Note: the PDK is modified. The flow below ran on ASAP7 with modified .lib files, in which the cells' delays, pin capacitances and power were randomly rescaled. The results are therefore not those of the original ASAP7. The other PDK files (.lef, .gds, wire RC) are unchanged.

--- src/rtl/colparity_stage_pkg.sv ---
// -----------------------------------------------------------------------------
// colparity_stage_pkg
//
// Purpose:
//   Shared definitions for the column-parity mixing stage of the matrix
//   encoder. The definitions are:
//   - the line geometry constants.
//   - the stage FSM state type.
//   - a helper that folds a 5x5 slice down to its five column parities.
//
// Contents:
//   LINE_W       bits per line (one 5x5 slice)
//   DIM          side length of a slice
//   FRAME_LINES  lines per frame
//   state_t      LOAD (accepting a frame) / EMIT (draining mixed lines)
//   col_parity   C[x] = XOR over y of line[5*y + x]
// -----------------------------------------------------------------------------
package colparity_stage_pkg;

  localparam int LINE_W      = 25;
  localparam int DIM         = 5;
  localparam int FRAME_LINES = 64;

  typedef enum logic {
    LOAD = 1'b0,
    EMIT = 1'b1
  } state_t;

  // Column parity of one slice: bit x is the XOR of the five bits that share
  // column x, one from each row y.
  function automatic logic [DIM-1:0] col_parity(input logic [LINE_W-1:0] line);
    logic [DIM-1:0] par;
    par = '0;
    for (int y = 0; y < DIM; y++) begin
      for (int x = 0; x < DIM; x++) begin
        par[x] = par[x] ^ line[DIM*y + x];
      end
    end
    return par;
  endfunction

endpackage

--- src/rtl/colparity_stage_theta_mix.sv ---
// -----------------------------------------------------------------------------
// theta_mix
//
// Purpose:
//   Purely combinational column-parity mix of one slice. Every bit of the
//   slice is XORed with two column parities:
//   - the parity of the neighbouring column to its left, taken from the
//     same slice.
//   - the parity of the neighbouring column to its right, taken from the
//     previous slice.
//
// Ports:
//   line      in   LINE_W  slice z
//   par_cur   in   DIM     column parities C[.][z]
//   par_prev  in   DIM     column parities C[.][z-1] (wrapped by the caller)
//   mixed     out  LINE_W  mixed slice:
//                          mixed[5y+x] = line[5y+x] ^ C[(x+4)%5][z] ^ C[(x+1)%5][z-1]
// -----------------------------------------------------------------------------
module theta_mix
  import colparity_stage_pkg::*;
(
  input  logic [LINE_W-1:0] line,
  input  logic [DIM-1:0]    par_cur,
  input  logic [DIM-1:0]    par_prev,
  output logic [LINE_W-1:0] mixed
);

  // NOTE: every signal written in an always_comb gets a default before any
  // conditional or loop assignment, so no path can leave it unassigned and
  // infer a latch.
  always_comb begin
    mixed = '0;
    for (int y = 0; y < DIM; y++) begin
      for (int x = 0; x < DIM; x++) begin
        // (x + DIM - 1) % DIM is x-1 with wrap, kept non-negative.
        mixed[DIM*y + x] = line[DIM*y + x]
                         ^ par_cur[(x + DIM - 1) % DIM]
                         ^ par_prev[(x + 1) % DIM];
      end
    end
  end

endmodule

--- src/rtl/colparity_stage.sv ---
// -----------------------------------------------------------------------------
// colparity_stage
//
// Purpose:
//   This is the frame-based column-parity mixing stage. The stage runs in
//   two phases:
//   - LOAD: it accepts LINES slices and stores each line in a buffer. The
//     line's column parity is stored next to it.
//   - EMIT: it emits LINES mixed slices in order.
//   Slice 0's output needs the parity of the last slice, so a whole frame
//   must be resident before the first output can be produced.
//
// Parameters:
//   LINES  lines per frame (power of two >= 2)
//   W      line width (fixed at 25, one 5x5 slice)
//
// Ports:
//   clk        in   1      rising-edge clock
//   rst        in   1      asynchronous reset, active high
//   in_valid   in   1      upstream presents in_line
//   in_ready   out  1      stage accepts in_line (high throughout LOAD)
//   in_line    in   W      input slice
//   out_valid  out  1      out_line / out_index valid (high throughout EMIT)
//   out_ready  in   1      downstream accepts the output
//   out_line   out  W      mixed slice (0 while not emitting)
//   out_index  out  log2   slice number z of out_line
//   done       out  1      one-cycle pulse after the last output transfer
//
// All outputs decode registered state only; no input reaches an output
// combinationally.
// -----------------------------------------------------------------------------
module colparity_stage
  import colparity_stage_pkg::*;
#(
  parameter int LINES = FRAME_LINES,
  parameter int W     = LINE_W
) (
  input  logic                     clk,
  input  logic                     rst,
  input  logic                     in_valid,
  output logic                     in_ready,
  input  logic [W-1:0]             in_line,
  output logic                     out_valid,
  input  logic                     out_ready,
  output logic [W-1:0]             out_line,
  output logic [$clog2(LINES)-1:0] out_index,
  output logic                     done
);

  localparam int               IDX_W    = $clog2(LINES);
  localparam logic [IDX_W-1:0] LAST_IDX = IDX_W'(LINES - 1);
  localparam logic [IDX_W-1:0] IDX_ONE  = IDX_W'(1);

  state_t           state_q;
  state_t           state_d;
  logic [IDX_W-1:0] wr_idx;
  logic [IDX_W-1:0] rd_idx;
  logic [IDX_W-1:0] rd_prev;
  logic             done_q;
  logic             in_xfer;
  logic             out_xfer;
  logic [W-1:0]     mix_line;

  logic [W-1:0]     line_mem [LINES];
  logic [DIM-1:0]   par_mem  [LINES];

  assign in_xfer  = in_valid  & in_ready;
  assign out_xfer = out_valid & out_ready;

  // ---------------------------------------------------------------------------
  // FSM next-state and handshake outputs
  // ---------------------------------------------------------------------------
  always_comb begin
    state_d   = state_q;
    in_ready  = 1'b0;
    out_valid = 1'b0;
    case (state_q)
      LOAD: begin
        in_ready = 1'b1;
        if (in_valid && (wr_idx == LAST_IDX)) begin
          state_d = EMIT;
        end
      end
      EMIT: begin
        out_valid = 1'b1;
        if (out_ready && (rd_idx == LAST_IDX)) begin
          state_d = LOAD;
        end
      end
      default: state_d = LOAD;
    endcase
  end

  // ---------------------------------------------------------------------------
  // State, counters and done pulse
  // ---------------------------------------------------------------------------
  // NOTE: sequential state uses non-blocking assignments so every register
  // samples the pre-edge values of the others, regardless of statement order.
  always_ff @(posedge clk or posedge rst) begin
    if (rst) begin
      state_q <= LOAD;
      wr_idx  <= '0;
      rd_idx  <= '0;
      done_q  <= 1'b0;
    end else begin
      state_q <= state_d;
      done_q  <= out_xfer && (rd_idx == LAST_IDX);
      // LINES is a power of two, so both counters wrap to 0 by overflow
      // exactly when a frame boundary is crossed.
      if (in_xfer) begin
        wr_idx <= wr_idx + IDX_ONE;
      end
      if (out_xfer) begin
        rd_idx <= rd_idx + IDX_ONE;
      end
    end
  end

  // ---------------------------------------------------------------------------
  // Line and parity buffers
  // ---------------------------------------------------------------------------
  // NOTE: the buffers are deliberately left out of reset. Every entry is
  // written during LOAD before EMIT can read it, and out_line is masked
  // outside EMIT, so stale contents are never observable.
  always_ff @(posedge clk) begin
    if (in_xfer) begin
      line_mem[wr_idx] <= in_line;
      par_mem[wr_idx]  <= col_parity(in_line);
    end
  end

  // ---------------------------------------------------------------------------
  // Output mix
  // ---------------------------------------------------------------------------
  // Index arithmetic wraps at LINES, so slice 0 pairs with slice LINES-1.
  assign rd_prev = rd_idx - IDX_ONE;

  theta_mix u_theta_mix (
    .line     (line_mem[rd_idx]),
    .par_cur  (par_mem[rd_idx]),
    .par_prev (par_mem[rd_prev]),
    .mixed    (mix_line)
  );

  // Masking with out_valid keeps out_line at 0 in reset and LOAD, where the
  // buffer at rd_idx may hold an old or never-written line.
  assign out_line  = out_valid ? mix_line : '0;
  assign out_index = rd_idx;
  assign done      = done_q;

endmodule

--- config.mk ---
export PLATFORM = asap7
export DESIGN_NAME = colparity_stage
export DESIGN_NICKNAME = d
export VERILOG_FILES = /design/src/rtl/colparity_stage_pkg.sv /design/src/rtl/colparity_stage_theta_mix.sv /design/src/rtl/colparity_stage.sv
export SDC_FILE = /design/constraint.sdc
export NUM_CORES = 2
export LEC_CHECK = 0
export BUFFER_PORTS_ARGS = -buffer_cell BUFx2_ASAP7_75t_R
export CAP_MARGIN = 20
export CELL_PAD_IN_SITES_DETAIL_PLACEMENT = 0
export CELL_PAD_IN_SITES_GLOBAL_PLACEMENT = 2
export CORE_MARGIN = 1.5
export CORE_UTILIZATION = 40
export CORNER = TC
export DETAILED_ROUTE_END_ITERATION = 8
export PLACE_DENSITY_LB_ADDON = 0.05
export SLEW_MARGIN = 5
export SYNTH_ARGS = -nofsm -noshare
export SYNTH_HDL_FRONTEND = slang
export SYNTH_SLANG_ARGS = --single-unit
export TC_NLDM_LIB_FILES = /design/modified/asap7sc7p5t_AO_RVT_TT_nldm_211120.lib /design/modified/asap7sc7p5t_INVBUF_RVT_TT_nldm_220122.lib /design/modified/asap7sc7p5t_OA_RVT_TT_nldm_211120.lib /design/modified/asap7sc7p5t_SIMPLE_RVT_TT_nldm_211120.lib /design/modified/asap7sc7p5t_SEQ_RVT_TT_nldm_220123.lib
--- constraint.sdc ---
# times in ps, capacitances in fF
create_clock -name clk -period 979 [get_ports clk]
set_input_delay 146.85 -clock clk [delete_from_list [all_inputs] [get_ports clk]]
set_output_delay 146.85 -clock clk [all_outputs]
set_load 2 [all_outputs]
--- asap7_excerpts/config.mk ---
# Excerpt of asap7/config.mk
# A value set with ?= is a default, which the design's own settings replace.
export DONT_USE_CELLS          = *x1p*_ASAP7* *xp*_ASAP7*
export DONT_USE_CELLS          += SDF* ICG*
export PLACE_DENSITY ?= 0.60
export MIN_ROUTING_LAYER       ?= M2
export MIN_CLK_ROUTING_LAYER   ?= M4
export MAX_ROUTING_LAYER       ?= M7
--- asap7_excerpts/tech.lef ---
# Excerpt of asap7/lef/asap7_tech_1x_201209.lef
LAYER M2
  TYPE ROUTING ;
  DIRECTION HORIZONTAL ;
  WIDTH 0.018 ;
  PITCH 0.045 0.036 ;
END M2
LAYER M3
  TYPE ROUTING ;
  DIRECTION VERTICAL ;
  PITCH 0.036 ;
  WIDTH 0.018 ;
END M3
LAYER M4
  TYPE ROUTING ;
  DIRECTION HORIZONTAL ;
  PITCH 0.048 ;
  WIDTH 0.024 ;
END M4
LAYER M5
  TYPE ROUTING ;
  DIRECTION VERTICAL ;
  PITCH 0.048 ;
  WIDTH 0.024 ;
END M5
LAYER M6
  TYPE ROUTING ;
  DIRECTION HORIZONTAL ;
  PITCH 0.064 ;
  WIDTH 0.032 ;
END M6
LAYER M7
  TYPE ROUTING ;
  DIRECTION VERTICAL ;
  PITCH 0.064 ;
  WIDTH 0.032 ;
  TYPE ROUTING ;
  DIRECTION VERTICAL ;
END M7
# Excerpt of asap7/lef/asap7sc7p5t_28_R_1x_220121a.lef
SITE asap7sc7p5t
  CLASS CORE ;
  SIZE 0.054 BY 0.270 ;
END asap7sc7p5t
--- asap7_excerpts/setRC.tcl ---
# Excerpt of asap7/setRC.tcl
# Resistance in kohm and capacitance in fF, per um of wire. Final timing uses extracted values instead.
set_layer_rc -layer M2 -resistance 4.62311E-02 -capacitance 1.84542E-01
set_layer_rc -layer M3 -resistance 3.63251E-02 -capacitance 1.53955E-01
set_layer_rc -layer M4 -resistance 2.03083E-02 -capacitance 1.89434E-01
set_layer_rc -layer M5 -resistance 1.93005E-02 -capacitance 1.71593E-01
set_layer_rc -layer M6 -resistance 1.18619E-02 -capacitance 1.76146E-01
set_layer_rc -layer M7 -resistance 1.25311E-02 -capacitance 1.47030E-01
set_wire_rc -signal -resistance 3.23151E-02 -capacitance 1.73323E-01
set_wire_rc -clock -resistance 5.13971E-02 -capacitance 1.44549E-01
--- asap7_excerpts/modified/cells.lib ---
/* modified .lib: these are not the original PDK's values */
/* An excerpt, not the whole library; the values are the modified ones that the flow read. It holds,
   for a selection of cell families, the type with the most total area after synthesis. Some cells
   of the worst setup path after synthesis are included. Some of that path's arcs have their delay
   table, with only the index points near the path's slews and loads. Of an arc's conditions, only
   those that set its delay on the path are kept. The other tables are samples, cut to their first
   index points. All files have the units and conditions of the first. Other cells, attributes and
   tables are omitted. */
/* /design/modified/asap7sc7p5t_AO_RVT_TT_nldm_211120.lib (modified) */
library (asap7sc7p5t_AO_RVT_TT_nldm_211120) {
  delay_model : table_lookup;
  capacitive_load_unit (1,ff);
  leakage_power_unit : "1pW";
  time_unit : "1ps";
  voltage_unit : "1V";
  nom_voltage : 0.7;
  lu_table_template (delay_template_7x7_x1) {
    variable_1 : input_net_transition;
    variable_2 : total_output_net_capacitance;
  }
  power_lut_template (power_template_7x7_x1) {
    variable_1 : input_transition_time;
    variable_2 : total_output_net_capacitance;
  }
  cell (AO21x1_ASAP7_75t_R) {
    area : 0.08748;
    leakage_power () {
      value : 44.8932;
    }
    pin (Y) {
      direction : output;
      function : "(A1 * A2) + (B)";
      max_capacitance : 46.08;
      internal_power () {
        related_pin : "B";
        when : "(!A1 * !A2)";
        rise_power (power_template_7x7_x1) {
          index_1 ("5, 10, 20");
          index_2 ("0.72, 1.44, 2.88");
          values ( \
            "0.0707504, 0.0735882, 0.0759115", \
            "0.0678384, 0.0705159, 0.0729246", \
            "0.0649852, 0.0672418, 0.0702814" \
          );
        }
      }
    }
    pin (A1) {
      direction : input;
      capacitance : 0.533784;
    }
    pin (A2) {
      direction : input;
      capacitance : 0.547219;
    }
    pin (B) {
      direction : input;
      capacitance : 0.547908;
    }
  }
  cell (AOI22x1_ASAP7_75t_R) {
    area : 0.1458;
    pin (Y) {
      direction : output;
      function : "(!A1 * !B1) + (!A1 * !B2) + (!A2 * !B1) + (!A2 * !B2)";
      max_capacitance : 46.08;
      timing () {
        related_pin : "B1";
        timing_sense : negative_unate;
        timing_type : combinational;
        when : "(!A1 * !A2 * B2)";
        cell_fall (delay_template_7x7_x1) {
          index_1 ("10, 20");
          index_2 ("0.72, 1.44, 2.88");
          values ( \
            "8.35768, 10.0441, 13.3664", \
            "10.0584, 11.8783, 15.3121" \
          );
        }
      }
    }
    pin (A1) {
      direction : input;
      capacitance : 1.0284;
    }
    pin (A2) {
      direction : input;
      capacitance : 1.15725;
    }
    pin (B1) {
      direction : input;
      capacitance : 0.938357;
    }
    pin (B2) {
      direction : input;
      capacitance : 1.0765;
    }
  }
}
/* /design/modified/asap7sc7p5t_INVBUF_RVT_TT_nldm_220122.lib (modified) */
library (asap7sc7p5t_INVBUF_RVT_TT_nldm_211120) {
  lu_table_template (delay_template_7x7_x1) {
    variable_1 : input_net_transition;
    variable_2 : total_output_net_capacitance;
  }
  cell (BUFx2_ASAP7_75t_R) {
    area : 0.0729;
    leakage_power () {
      value : 81.8556;
    }
    pin (Y) {
      direction : output;
      function : "A";
      max_capacitance : 92.16;
      timing () {
        related_pin : "A";
        timing_sense : positive_unate;
        timing_type : combinational;
        cell_rise (delay_template_7x7_x1) {
          index_1 ("10, 20, 40");
          index_2 ("2.88, 5.76, 11.52");
          values ( \
            "15.5563, 19.8666, 27.9219", \
            "17.8605, 22.0746, 30.1279", \
            "21.728, 25.986, 34.0738" \
          );
        }
      }
    }
    pin (A) {
      direction : input;
      capacitance : 0.480851;
    }
  }
  cell (INVx1_ASAP7_75t_R) {
    area : 0.04374;
    leakage_power () {
      value : 18.4172;
    }
    pin (Y) {
      direction : output;
      function : "!A";
      max_capacitance : 46.08;
      timing () {
        related_pin : "A";
        timing_sense : negative_unate;
        timing_type : combinational;
        cell_rise (delay_template_7x7_x1) {
          index_1 ("20, 40");
          index_2 ("1.44, 2.88");
          values ( \
            "13.5891, 18.8365", \
            "18.4218, 25.1301" \
          );
        }
      }
    }
    pin (A) {
      direction : input;
      capacitance : 0.768711;
    }
  }
}
/* /design/modified/asap7sc7p5t_OA_RVT_TT_nldm_211120.lib (modified) */
library (asap7sc7p5t_OA_RVT_TT_nldm_211120) {
  lu_table_template (delay_template_7x7_x1) {
    variable_1 : input_net_transition;
    variable_2 : total_output_net_capacitance;
  }
  cell (OA211x2_ASAP7_75t_R) {
    area : 0.11664;
    leakage_power () {
      value : 76.0541;
    }
    pin (Y) {
      direction : output;
      function : "(A1 * B * C) + (A2 * B * C)";
      max_capacitance : 92.16;
      timing () {
        related_pin : "A2";
        timing_sense : positive_unate;
        timing_type : combinational;
        cell_fall (delay_template_7x7_x1) {
          index_1 ("5, 10, 20");
          index_2 ("1.44, 2.88");
          values ( \
            "29.3488, 33.0412", \
            "30.5849, 34.2664", \
            "33.288, 36.9654" \
          );
        }
      }
    }
    pin (A1) {
      direction : input;
      capacitance : 0.536901;
    }
    pin (A2) {
      direction : input;
      capacitance : 0.568599;
    }
    pin (B) {
      direction : input;
      capacitance : 0.433193;
    }
    pin (C) {
      direction : input;
      capacitance : 0.444899;
    }
  }
}
/* /design/modified/asap7sc7p5t_SIMPLE_RVT_TT_nldm_211120.lib (modified) */
library (asap7sc7p5t_SIMPLE_RVT_TT_nldm_211120) {
  lu_table_template (delay_template_7x7_x1) {
    variable_1 : input_net_transition;
    variable_2 : total_output_net_capacitance;
  }
  power_lut_template (power_template_7x7_x1) {
    variable_1 : input_transition_time;
    variable_2 : total_output_net_capacitance;
  }
  cell (AND2x2_ASAP7_75t_R) {
    area : 0.08748;
    leakage_power () {
      value : 101.854;
    }
    pin (Y) {
      direction : output;
      function : "(A * B)";
      max_capacitance : 92.16;
      timing () {
        related_pin : "A";
        timing_sense : positive_unate;
        timing_type : combinational;
        cell_rise (delay_template_7x7_x1) {
          index_1 ("5, 10, 20");
          index_2 ("1.44, 2.88, 5.76");
          values ( \
            "11.773, 13.9439, 17.7157", \
            "12.5068, 14.6712, 18.4575", \
            "13.9055, 16.0661, 19.8428" \
          );
        }
      }
    }
    pin (A) {
      direction : input;
      capacitance : 0.507492;
    }
    pin (B) {
      direction : input;
      capacitance : 0.552638;
    }
  }
  cell (NAND2x1_ASAP7_75t_R) {
    area : 0.08748;
    leakage_power () {
      value : 61.1278;
    }
    pin (Y) {
      direction : output;
      function : "(!A) + (!B)";
      max_capacitance : 46.08;
      timing () {
        related_pin : "A";
        timing_sense : negative_unate;
        timing_type : combinational;
        cell_rise (delay_template_7x7_x1) {
          index_1 ("5, 10");
          index_2 ("0.72, 1.44");
          values ( \
            "6.95266, 8.93867", \
            "8.10197, 10.1532" \
          );
        }
      }
    }
    pin (A) {
      direction : input;
      capacitance : 0.930772;
    }
    pin (B) {
      direction : input;
      capacitance : 0.930911;
    }
  }
  cell (NOR2x1_ASAP7_75t_R) {
    area : 0.08748;
    leakage_power () {
      value : 50.8789;
    }
    pin (Y) {
      direction : output;
      function : "(!A * !B)";
      max_capacitance : 46.08;
      timing () {
        related_pin : "A";
        timing_sense : negative_unate;
        timing_type : combinational;
        cell_rise (delay_template_7x7_x1) {
          index_1 ("5, 10");
          index_2 ("0.72, 1.44, 2.88");
          values ( \
            "6.64724, 8.65669, 12.6153", \
            "7.72415, 9.74946, 13.7287" \
          );
        }
      }
      internal_power () {
        related_pin : "B";
        rise_power (power_template_7x7_x1) {
          index_1 ("5, 10, 20");
          index_2 ("0.72, 1.44, 2.88");
          values ( \
            "0.180184, 0.183715, 0.186253", \
            "0.174472, 0.179905, 0.181412", \
            "0.170549, 0.173445, 0.176661" \
          );
        }
      }
    }
    pin (A) {
      direction : input;
      capacitance : 1.21165;
    }
    pin (B) {
      direction : input;
      capacitance : 1.23079;
    }
  }
  cell (OR3x1_ASAP7_75t_R) {
    area : 0.08748;
    leakage_power () {
      value : 52.3568;
    }
    pin (Y) {
      direction : output;
      function : "(A) + (B) + (C)";
      max_capacitance : 46.08;
      timing () {
        related_pin : "C";
        timing_sense : positive_unate;
        timing_type : combinational;
        cell_fall (delay_template_7x7_x1) {
          index_1 ("10, 20");
          index_2 ("0.72, 1.44");
          values ( \
            "16.5722, 18.6224", \
            "17.7626, 19.81" \
          );
        }
      }
    }
    pin (A) {
      direction : input;
      capacitance : 0.739386;
    }
    pin (B) {
      direction : input;
      capacitance : 0.691328;
    }
    pin (C) {
      direction : input;
      capacitance : 0.691685;
    }
  }
  cell (TIEHIx1_ASAP7_75t_R) {
    area : 0.04374;
    leakage_power () {
      value : 0.412112;
    }
    pin (H) {
      direction : output;
      function : "1";
    }
  }
  cell (XNOR2x2_ASAP7_75t_R) {
    area : 0.16038;
    leakage_power () {
      value : 163.211;
    }
    pin (Y) {
      direction : output;
      function : "(A * B) + (!A * !B)";
      max_capacitance : 92.16;
    }
    pin (A) {
      direction : input;
      capacitance : 1.20609;
    }
    pin (B) {
      direction : input;
      capacitance : 1.16603;
    }
  }
  cell (XOR2x2_ASAP7_75t_R) {
    area : 0.16038;
    pin (Y) {
      direction : output;
      function : "(A * !B) + (!A * B)";
      max_capacitance : 92.16;
      timing () {
        related_pin : "A";
        timing_sense : negative_unate;
        timing_type : combinational;
        when : "B";
        cell_rise (delay_template_7x7_x1) {
          index_1 ("5, 10, 20");
          index_2 ("2.88, 5.76, 11.52, 23.04");
          values ( \
            "30.5814, 36.1217, 46.2239, 65.7806", \
            "31.9626, 37.5058, 47.6068, 67.164", \
            "34.6956, 40.2294, 50.3603, 69.9271" \
          );
        }
      }
    }
    pin (A) {
      direction : input;
      capacitance : 1.14184;
    }
    pin (B) {
      direction : input;
      capacitance : 1.20532;
    }
  }
}
/* /design/modified/asap7sc7p5t_SEQ_RVT_TT_nldm_220123.lib (modified) */
library (asap7sc7p5t_SEQ_RVT_TT_nldm_220123) {
  lu_table_template (delay_template_7x7) {
    variable_1 : input_net_transition;
    variable_2 : total_output_net_capacitance;
  }
  power_lut_template (passive_power_template_7x1) {
    variable_1 : input_transition_time;
  }
  cell (DFFASRHQNx1_ASAP7_75t_R) {
    area : 0.37908;
    pin (QN) {
      direction : output;
      function : "IQN";
      max_capacitance : 46.08;
      timing () {
        related_pin : "CLK";
        timing_sense : non_unate;
        timing_type : rising_edge;
        cell_fall (delay_template_7x7) {
          index_1 ("5, 10");
          index_2 ("1.44, 2.88, 5.76");
          values ( \
            "56.389, 65.1996, 78.2259", \
            "58.0622, 66.877, 79.9033" \
          );
        }
      }
    }
    pin (CLK) {
      direction : input;
      capacitance : 0.416609;
    }
    pin (D) {
      direction : input;
      capacitance : 0.505511;
    }
    pin (RESETN) {
      direction : input;
      capacitance : 0.665811;
    }
    pin (SETN) {
      direction : input;
      capacitance : 0.971505;
    }
    ff (IQN,IQNN) {
      clear : "!SETN";
      clocked_on : "CLK";
      next_state : "!D";
      preset : "!RESETN";
    }
  }
  cell (DFFHQNx1_ASAP7_75t_R) {
    area : 0.2916;
    leakage_power () {
      value : 124.058;
    }
    pin (QN) {
      direction : output;
      function : "IQN";
      max_capacitance : 46.08;
    }
    pin (CLK) {
      direction : input;
      capacitance : 0.427262;
      internal_power () {
        when : "(!D * !QN)";
        fall_power (passive_power_template_7x1) {
          index_1 ("5, 10, 20");
          values ( \
            "0.407424, 0.404988, 0.400799" \
          );
        }
      }
    }
    pin (D) {
      direction : input;
      capacitance : 0.50294;
    }
    ff (IQN,IQNN) {
      clocked_on : "CLK";
      next_state : "!D";
    }
  }
}
Results with the modified .lib:
### After elaboration in Yosys (flattened, before gate mapping)

Memories as Yosys holds them, arrays and structs flattened.
Cells that the tools add are included.

* multiply operators: 0
* bitwise logic cells: 73
* mux-type cells: 8
* order comparisons: 0
* equality and inequality tests: 2
* shift-type cells: 0
* add/subtract/negate cells: 3
* reduce and logical (&&, ||, !) cells: 3
* divide/modulo/power cells: 0

Operators by type and width (count)
* $xor 1x1->1: 70
* $mux 25: 1
* $add 6x1->6 const B: 2
* $eq 6x6->1 const B: 2
* $mux 1: 6
* $sub 6x1->6 const B: 1
* $logic_and 1x1->1: 3
* $and 1x1->1: 2
* $pmux 1 s2: 1
* $not 1->1: 1

* word-level logic and storage cells: 95
* input port bits: 29
* memory bits (read-only): 0
* bits in writable memories: 1920
* memories: 2
* bits in latches: 0
* bits in registers: 14
* output and inout bits: 34

Memories
* line_mem: depth 64, bits a word 25, read ports 1, clocked after Yosys merged registers in 0, write ports 1, line colparity_stage.sv:64 `logic [W-1:0] line_mem [LINES];`
* par_mem: depth 64, bits a word 5, read ports 2, clocked after Yosys merged registers in 0, write ports 1, line colparity_stage.sv:65 `logic [DIM-1:0] par_mem [LINES];`

### Longest topological paths before layout

* depth in word-level cells: 4
* gate-level depth with buffers: 15
* gate-level depth less buffers: 9

### By module

A second synthesis with hierarchy kept.

* cells, all modules: 10152
* area, all modules: 1305.260 um^2

By module, submodules not included
* colparity_stage: sequential area each 565.179 um^2, cells an instance 10122, times used 1, area each 1300.376 um^2
* theta_mix: sequential area each 0.000 um^2, cells an instance 30, times used 1, area each 4.884 um^2

### Least setup slack after synthesis

Ideal clock, no wire load.

* path kind: reg-to-output
* start: register rd_idx[0] (netlist: out_index[0])
* end: output out_line[11]
* setup slack: 511.0 ps
* data arrival time: 321.1 ps
* cell stages (with the launch flop): 13
* path buffers: 3
* data required time: 832.2 ps
* cells stage by stage: DFFASRHQNx1 > INVx1 > BUFx2 > BUFx2 > BUFx2 > AO21x1 > AOI22x1 > OA211x2 > OR3x1 > AO32x1 > XOR2x2 > OAI21x1 > AOI21x1

* word-level cells in the longest chain between the ends: 4
* elaborated cells on any way between the ends: 6
* classes of those cells: add/sub (1); mux (1); bitwise (2); memory (2)

RTL lines
* start: declaration: line colparity_stage.sv:57 `logic [IDX_W-1:0] rd_idx;`
* start signal: assignment: line colparity_stage.sv:114 `rd_idx <= rd_idx + IDX_ONE;`
* $sub 6x1->6, or another cell as far along: line colparity_stage.sv:136 `assign rd_prev = rd_idx - IDX_ONE;`
* $mem_v2 64x5 or $xor 1x1->1 (tied branches)
* $xor 1x1->1 *: line colparity_stage_theta_mix.sv:38 `^ par_prev[(x + 1) % DIM];`
* $mux 25 *: line colparity_stage.sv:147 `assign out_line = out_valid ? mix_line : '0;`
* end: declaration: line colparity_stage.sv:45 `output logic [W-1:0] out_line,`

Mark *: on every way between the ends. The rest lies on a longest branch, timed or not.

### Final worst setup path

* start: register rd_idx[3] (netlist: out_index[3])
* end: output out_line[16]

The elaborated chain is that of the path after synthesis.

### Use of the excerpt's cells after synthesis

Instances and area
* DFFHQNx1: count 1920, total area 559.872 um^2
* AO21x1: count 2683, total area 234.709 um^2
* NOR2x1: count 1947, total area 170.324 um^2
* BUFx2: count 1013, total area 73.848 um^2
* AND2x2: count 476, total area 41.640 um^2
* OA211x2: count 174, total area 20.295 um^2
* OR3x1: count 113, total area 9.885 um^2
* XNOR2x2: count 41, total area 6.576 um^2
* DFFASRHQNx1: count 14, total area 5.307 um^2
* NAND2x1: count 31, total area 2.712 um^2
* INVx1: count 53, total area 2.318 um^2
* AOI22x1: count 5, total area 0.729 um^2
* XOR2x2: count 1, total area 0.160 um^2
* TIEHIx1: count 1, total area 0.044 um^2
* other types (30): count 1173, total area 158.208 um^2
* total: count 9645, total area 1286.627 um^2

### Slew, load and delay along the worst setup path after synthesis

Ideal clock, no wire load.

* path kind: reg-to-output
* clock arrival at the launching flip-flop: 0.0 ps

Arcs
* DFFASRHQNx1: timing arc CLK to QN, edges rise to fall, input transition 0.0 ps, fanout 3, load 3.12 fF, cell delay 64.6 ps, arrival at the output 64.6 ps
* INVx1: timing arc A to Y, edges fall to rise, input transition 38.5 ps, fanout 3, load 1.47 fF, cell delay 18.2 ps, arrival at the output 82.8 ps
* BUFx2: timing arc A to Y, edges rise to rise, input transition 20.7 ps, fanout 10, load 6.14 fF, cell delay 22.8 ps, arrival at the output 105.6 ps
* BUFx2: timing arc A to Y, edges rise to rise, input transition 21.4 ps, fanout 10, load 5.28 fF, cell delay 21.7 ps, arrival at the output 127.2 ps
* BUFx2: timing arc A to Y, edges rise to rise, input transition 18.9 ps, fanout 10, load 5.27 fF, cell delay 21.1 ps, arrival at the output 148.3 ps
* AO21x1: timing arc B to Y, edges rise to rise, input transition 18.8 ps, fanout 1, load 0.94 fF, cell delay 15.3 ps, arrival at the output 163.6 ps
* AOI22x1: timing arc B1 to Y, edges rise to fall, input transition 10.7 ps, fanout 1, load 0.57 fF, cell delay 8.1 ps, arrival at the output 171.7 ps
* OA211x2: timing arc A2 to Y, edges fall to fall, input transition 13.9 ps, fanout 1, load 0.69 fF, cell delay 29.7 ps, arrival at the output 201.4 ps
* OR3x1: timing arc C to Y, edges fall to fall, input transition 12.1 ps, fanout 1, load 0.44 fF, cell delay 16.0 ps, arrival at the output 217.5 ps
* AO32x1: timing arc A3 to Y, edges fall to fall, input transition 5.9 ps, fanout 1, load 1.14 fF, cell delay 25.7 ps, arrival at the output 243.2 ps
* XOR2x2: timing arc A to Y, edges fall to rise, input transition 11.8 ps, fanout 10, load 10.56 fF, cell delay 46.4 ps, arrival at the output 289.6 ps
* OAI21x1: timing arc B to Y, edges rise to fall, input transition 43.6 ps, fanout 1, load 1.07 fF, cell delay 16.9 ps, arrival at the output 306.4 ps
* AOI21x1: timing arc A1 to Y, edges fall to rise, input transition 18.5 ps, fanout 1, load 2.00 fF, cell delay 14.7 ps, arrival at the output 321.1 ps

* data arrival time: 321.1 ps
* data required time: 832.2 ps
* setup slack: 511.0 ps

Results with the modified .lib:
==> flow_summary.ini <==
[sta]
max_freq_ghz = 1.264
period_share_pct = 80.84
fin_worst_skew_ps = 11.66
slew_violations = 0
setup_viol = 0
rsz0062_at_grt = no
relSlewSlack_pct = 6.333
tns_ps = 0
hold_viol_final = 0
worst_pin_slew_ps = 299.7
worst_slack_ps = 187.5
finalCriticalPeriod_ps = 791.5

[setup_path]
cpMostUsedCell = BUFx6f
crit_chain = BUFx6f -> INVx4 -> BUFx6f -> AO221x1 -> OA211x2 -> OR3x1 -> AO32x1 -> XOR2x2 -> OAI21x1 -> AOI21x1 -> BUFx2
arrival_ps = 645
max_stage_delay_ps = 87
critical_path.slowest_cell = INVx4
r2r_start = wr_idx[5]
cp-start-kind = flip-flop
critPathMaxFanout = 59
path_class = flip-flop to output pin
crit_required_ps = 832
worst_setup_path_end_kind = output pin
crit_start = out_index[3]

[layout]
drive_above_1_share_pct = 15.64
layout_common_cells = AO21x1 (2683), NOR2x1 (1947), DFFHQNx1 (1920)
final_common_cell = AO21x1
n_fill_cell = 15180
fin_area_um2 = 1317
multiInputGateArea_um2 = 642.1
area_growth_pct = 2.356
n_antenna_cell = 0
regArea_um2 = 565.2
fin_cells = 9687
layout.nets = 8992

[worst_hold_path]
holdCritPathClass = flip-flop to flip-flop
min_from = line_mem[1][23]

[routing]
wl_per_cell_um = 4.158
drt-total-wl_um = 40270
vias = 90560
drtIter0Drc = 2452
ant_nets = 0
drt_first_pass_iters = 5
viasPerCell = 9.349
drc = 0

[yosys]
yosysTopAreaCell = DFFHQNx1
ys_top_cells_by_area = DFFHQNx1 (44%), AO21x1 (18%), NOR2x1 (13%)
synthesis.instances = 9645
ys_types = 44
synth_top_area_share_pct = 43.51
yosysSeqAreaShare_pct = 43.93
ys_ff_latch = 1934
yosys_warnings = 1
synth_area_um2 = 1287
syn_area_per_cell_um2 = 0.1334

[floorplan]
fp.dieW_um = 59.71
fp-row-count = 209
start_util_pct = 40.21
dieArea_um2 = 3566
fp.coreArea_um2 = 3200
ioPinCount = 63
die_h_um = 59.71

[placement]
placed_area_um2 = 1250
dp_hpwl_um = 22040
dpl.cell_count = 9470
gp_congestion = 0.5700
port_buffers = 62
dp_slack_ps = 303.0

[run]
maxCapViolations = 0

[global_route]
grt_max_degree = 103
grt_pass1_vias = 75750
groute.usage.overall_pct = 12.95
grt_overflow = 0
grt_pass1_wl_um = 54810

[clocking]
postCtsSetupBuffers = 0
cts_buffers = 120
clkTransAtPathRegs_ps = 11
clock_sinks = 1934
cts.path.max_buffers = 4
cts.htree.levels = 3
ctsResizeCount = 0
tritoncts = built
hold_buffers = 0
insertion_delay_ps = 89
clockRootBuffer = BUFx16f

[run_status]
run_status = finished clean

[pwr]
powerDensity_nw_per_um2 = 8313
finalPower_mw = 10.95
p_leak_nw = 580.1
ir_drop_v = 0.003089
## final cells by class
| class | count | area share [%] |
|---|---|---|
| Multi-Input combinational cell | 6613 | 48.76 |
| Timing Repair Buffer | 225 | 1.603 |
| Clock buffer | 197 | 4.980 |
| Tap cell | 629 | 1.393 |
| Sequential cell | 1934 | 42.92 |
| Clock inverter | 20 | 0.09521 |
| Tie cell | 14 | 0.04650 |
| Inverter | 55 | 0.2081 |
## through the flow
step                hold slack, ps  util (%)
detailed placement           60.74     39.07
finish                       61.49     41.16
global placement             60.84     39.06
CTS                          61.50     41.16
floorplan                    59.47         -
global route                 62.41     41.16
## sequential cells by signal, indices dropped and copies added, names as in the netlist
register   flops
done           1
line_mem    1600
out_index      6
par_mem      320
state_q        1
wr_idx         6
## Yosys cell counts
| master | number |
|---|---|
| OAI22x1 | 9 |
| DFFASRHQNx1 | 14 |
| BUFx3 | 21 |
| TIEHIx1 | 1 |
| BUFx6f | 8 |
| OA21x2 | 56 |
| XNOR2x1 | 10 |
| OA211x2 | 174 |
| AO22x1 | 27 |
| INVx1 | 53 |
| OA222x2 | 24 |
| OR2x6 | 1 |
| OAI21x1 | 37 |
| DFFHQNx1 | 1920 |
| AOI22x1 | 5 |
| OR2x2 | 79 |
| AO211x2 | 7 |
| AO31x2 | 16 |
| AOI21x1 | 44 |
| OR3x1 | 113 |
| AO21x1 | 2683 |
| OR4x1 | 10 |
| OA22x2 | 22 |
| BUFx2 | 1013 |
| NAND3x1 | 1 |
| AND3x1 | 159 |
| NOR3x1 | 19 |
| AND2x2 | 476 |
| INVx2 | 2 |
| NOR2x1 | 1947 |
| XOR2x2 | 1 |
| NAND2x1 | 31 |
| AO221x1 | 434 |
| AND4x1 | 22 |
| AND5x1 | 4 |
| AOI221x1 | 36 |
| AND2x4 | 1 |
| NOR3x2 | 1 |
| OA31x2 | 22 |
| OA221x2 | 6 |
| XNOR2x2 | 41 |
| AO32x1 | 22 |
| AO222x2 | 43 |
| AOI211x1 | 30 |
## critical path: cells and delay by family, from the launching register on
family                    cells  cell delay, ps
and+or+nand+nor               1              17
DFF                           1              55
buffers and inverters         4             165
AOI/OAI and AO/OA             5             144
xor gates and xnor gates      1              54
## routing by layer
| layer | vias to the layer above | part of all wire, % | GRT usage, % | wire length [um] |
|---|---|---|---|---|
| M6 | 2 | 0.012 | 0 | 5 |
| M1 | 32110 | - | - | - |
| M7 | - | 0.0074 | 0 | 3 |
| M4 | 355 | 8.1 | 2.651 | 3259 |
| M5 | 14 | 1.5 | 1.459 | 596 |
| M3 | 5010 | 48 | 26.48 | 19250 |
| M2 | 53070 | 43 | 32.23 | 17160 |
## cell families after synthesis
family	Yosys count	share of synthesized area [%]
buf+inv	1097	6.162
flops	1934	43.93
xor+xnor	52	0.6595
other cells	1	0.003400
compound gates	3697	29.59
simple gates	2864	19.66
## power breakdown
part / leakage (nW) / internal, mW / total (mW) / switching [mW]
Clock: 63.1 / 1.69 / 2.52 / 0.822
Combinational: 285 / 2.08 / 4.65 / 2.56
Sequential: 232 / 2.99 / 3.78 / 0.798
## worst paths after layout
check                                   endpoint  cells past startpoint  slack (ps)
min in group asynchronous                   done                      2          96
max in group asynchronous              wr_idx[0]                      2         847
worst max register to register  line_mem[31][16]                      7         517
worst max-delay path                out_line[16]                     11         188
worst min register to register   line_mem[1][23]                      2          61
worst min-delay path             line_mem[1][23]                      2          61
Note: power is estimated with default switching activity, not from simulation.
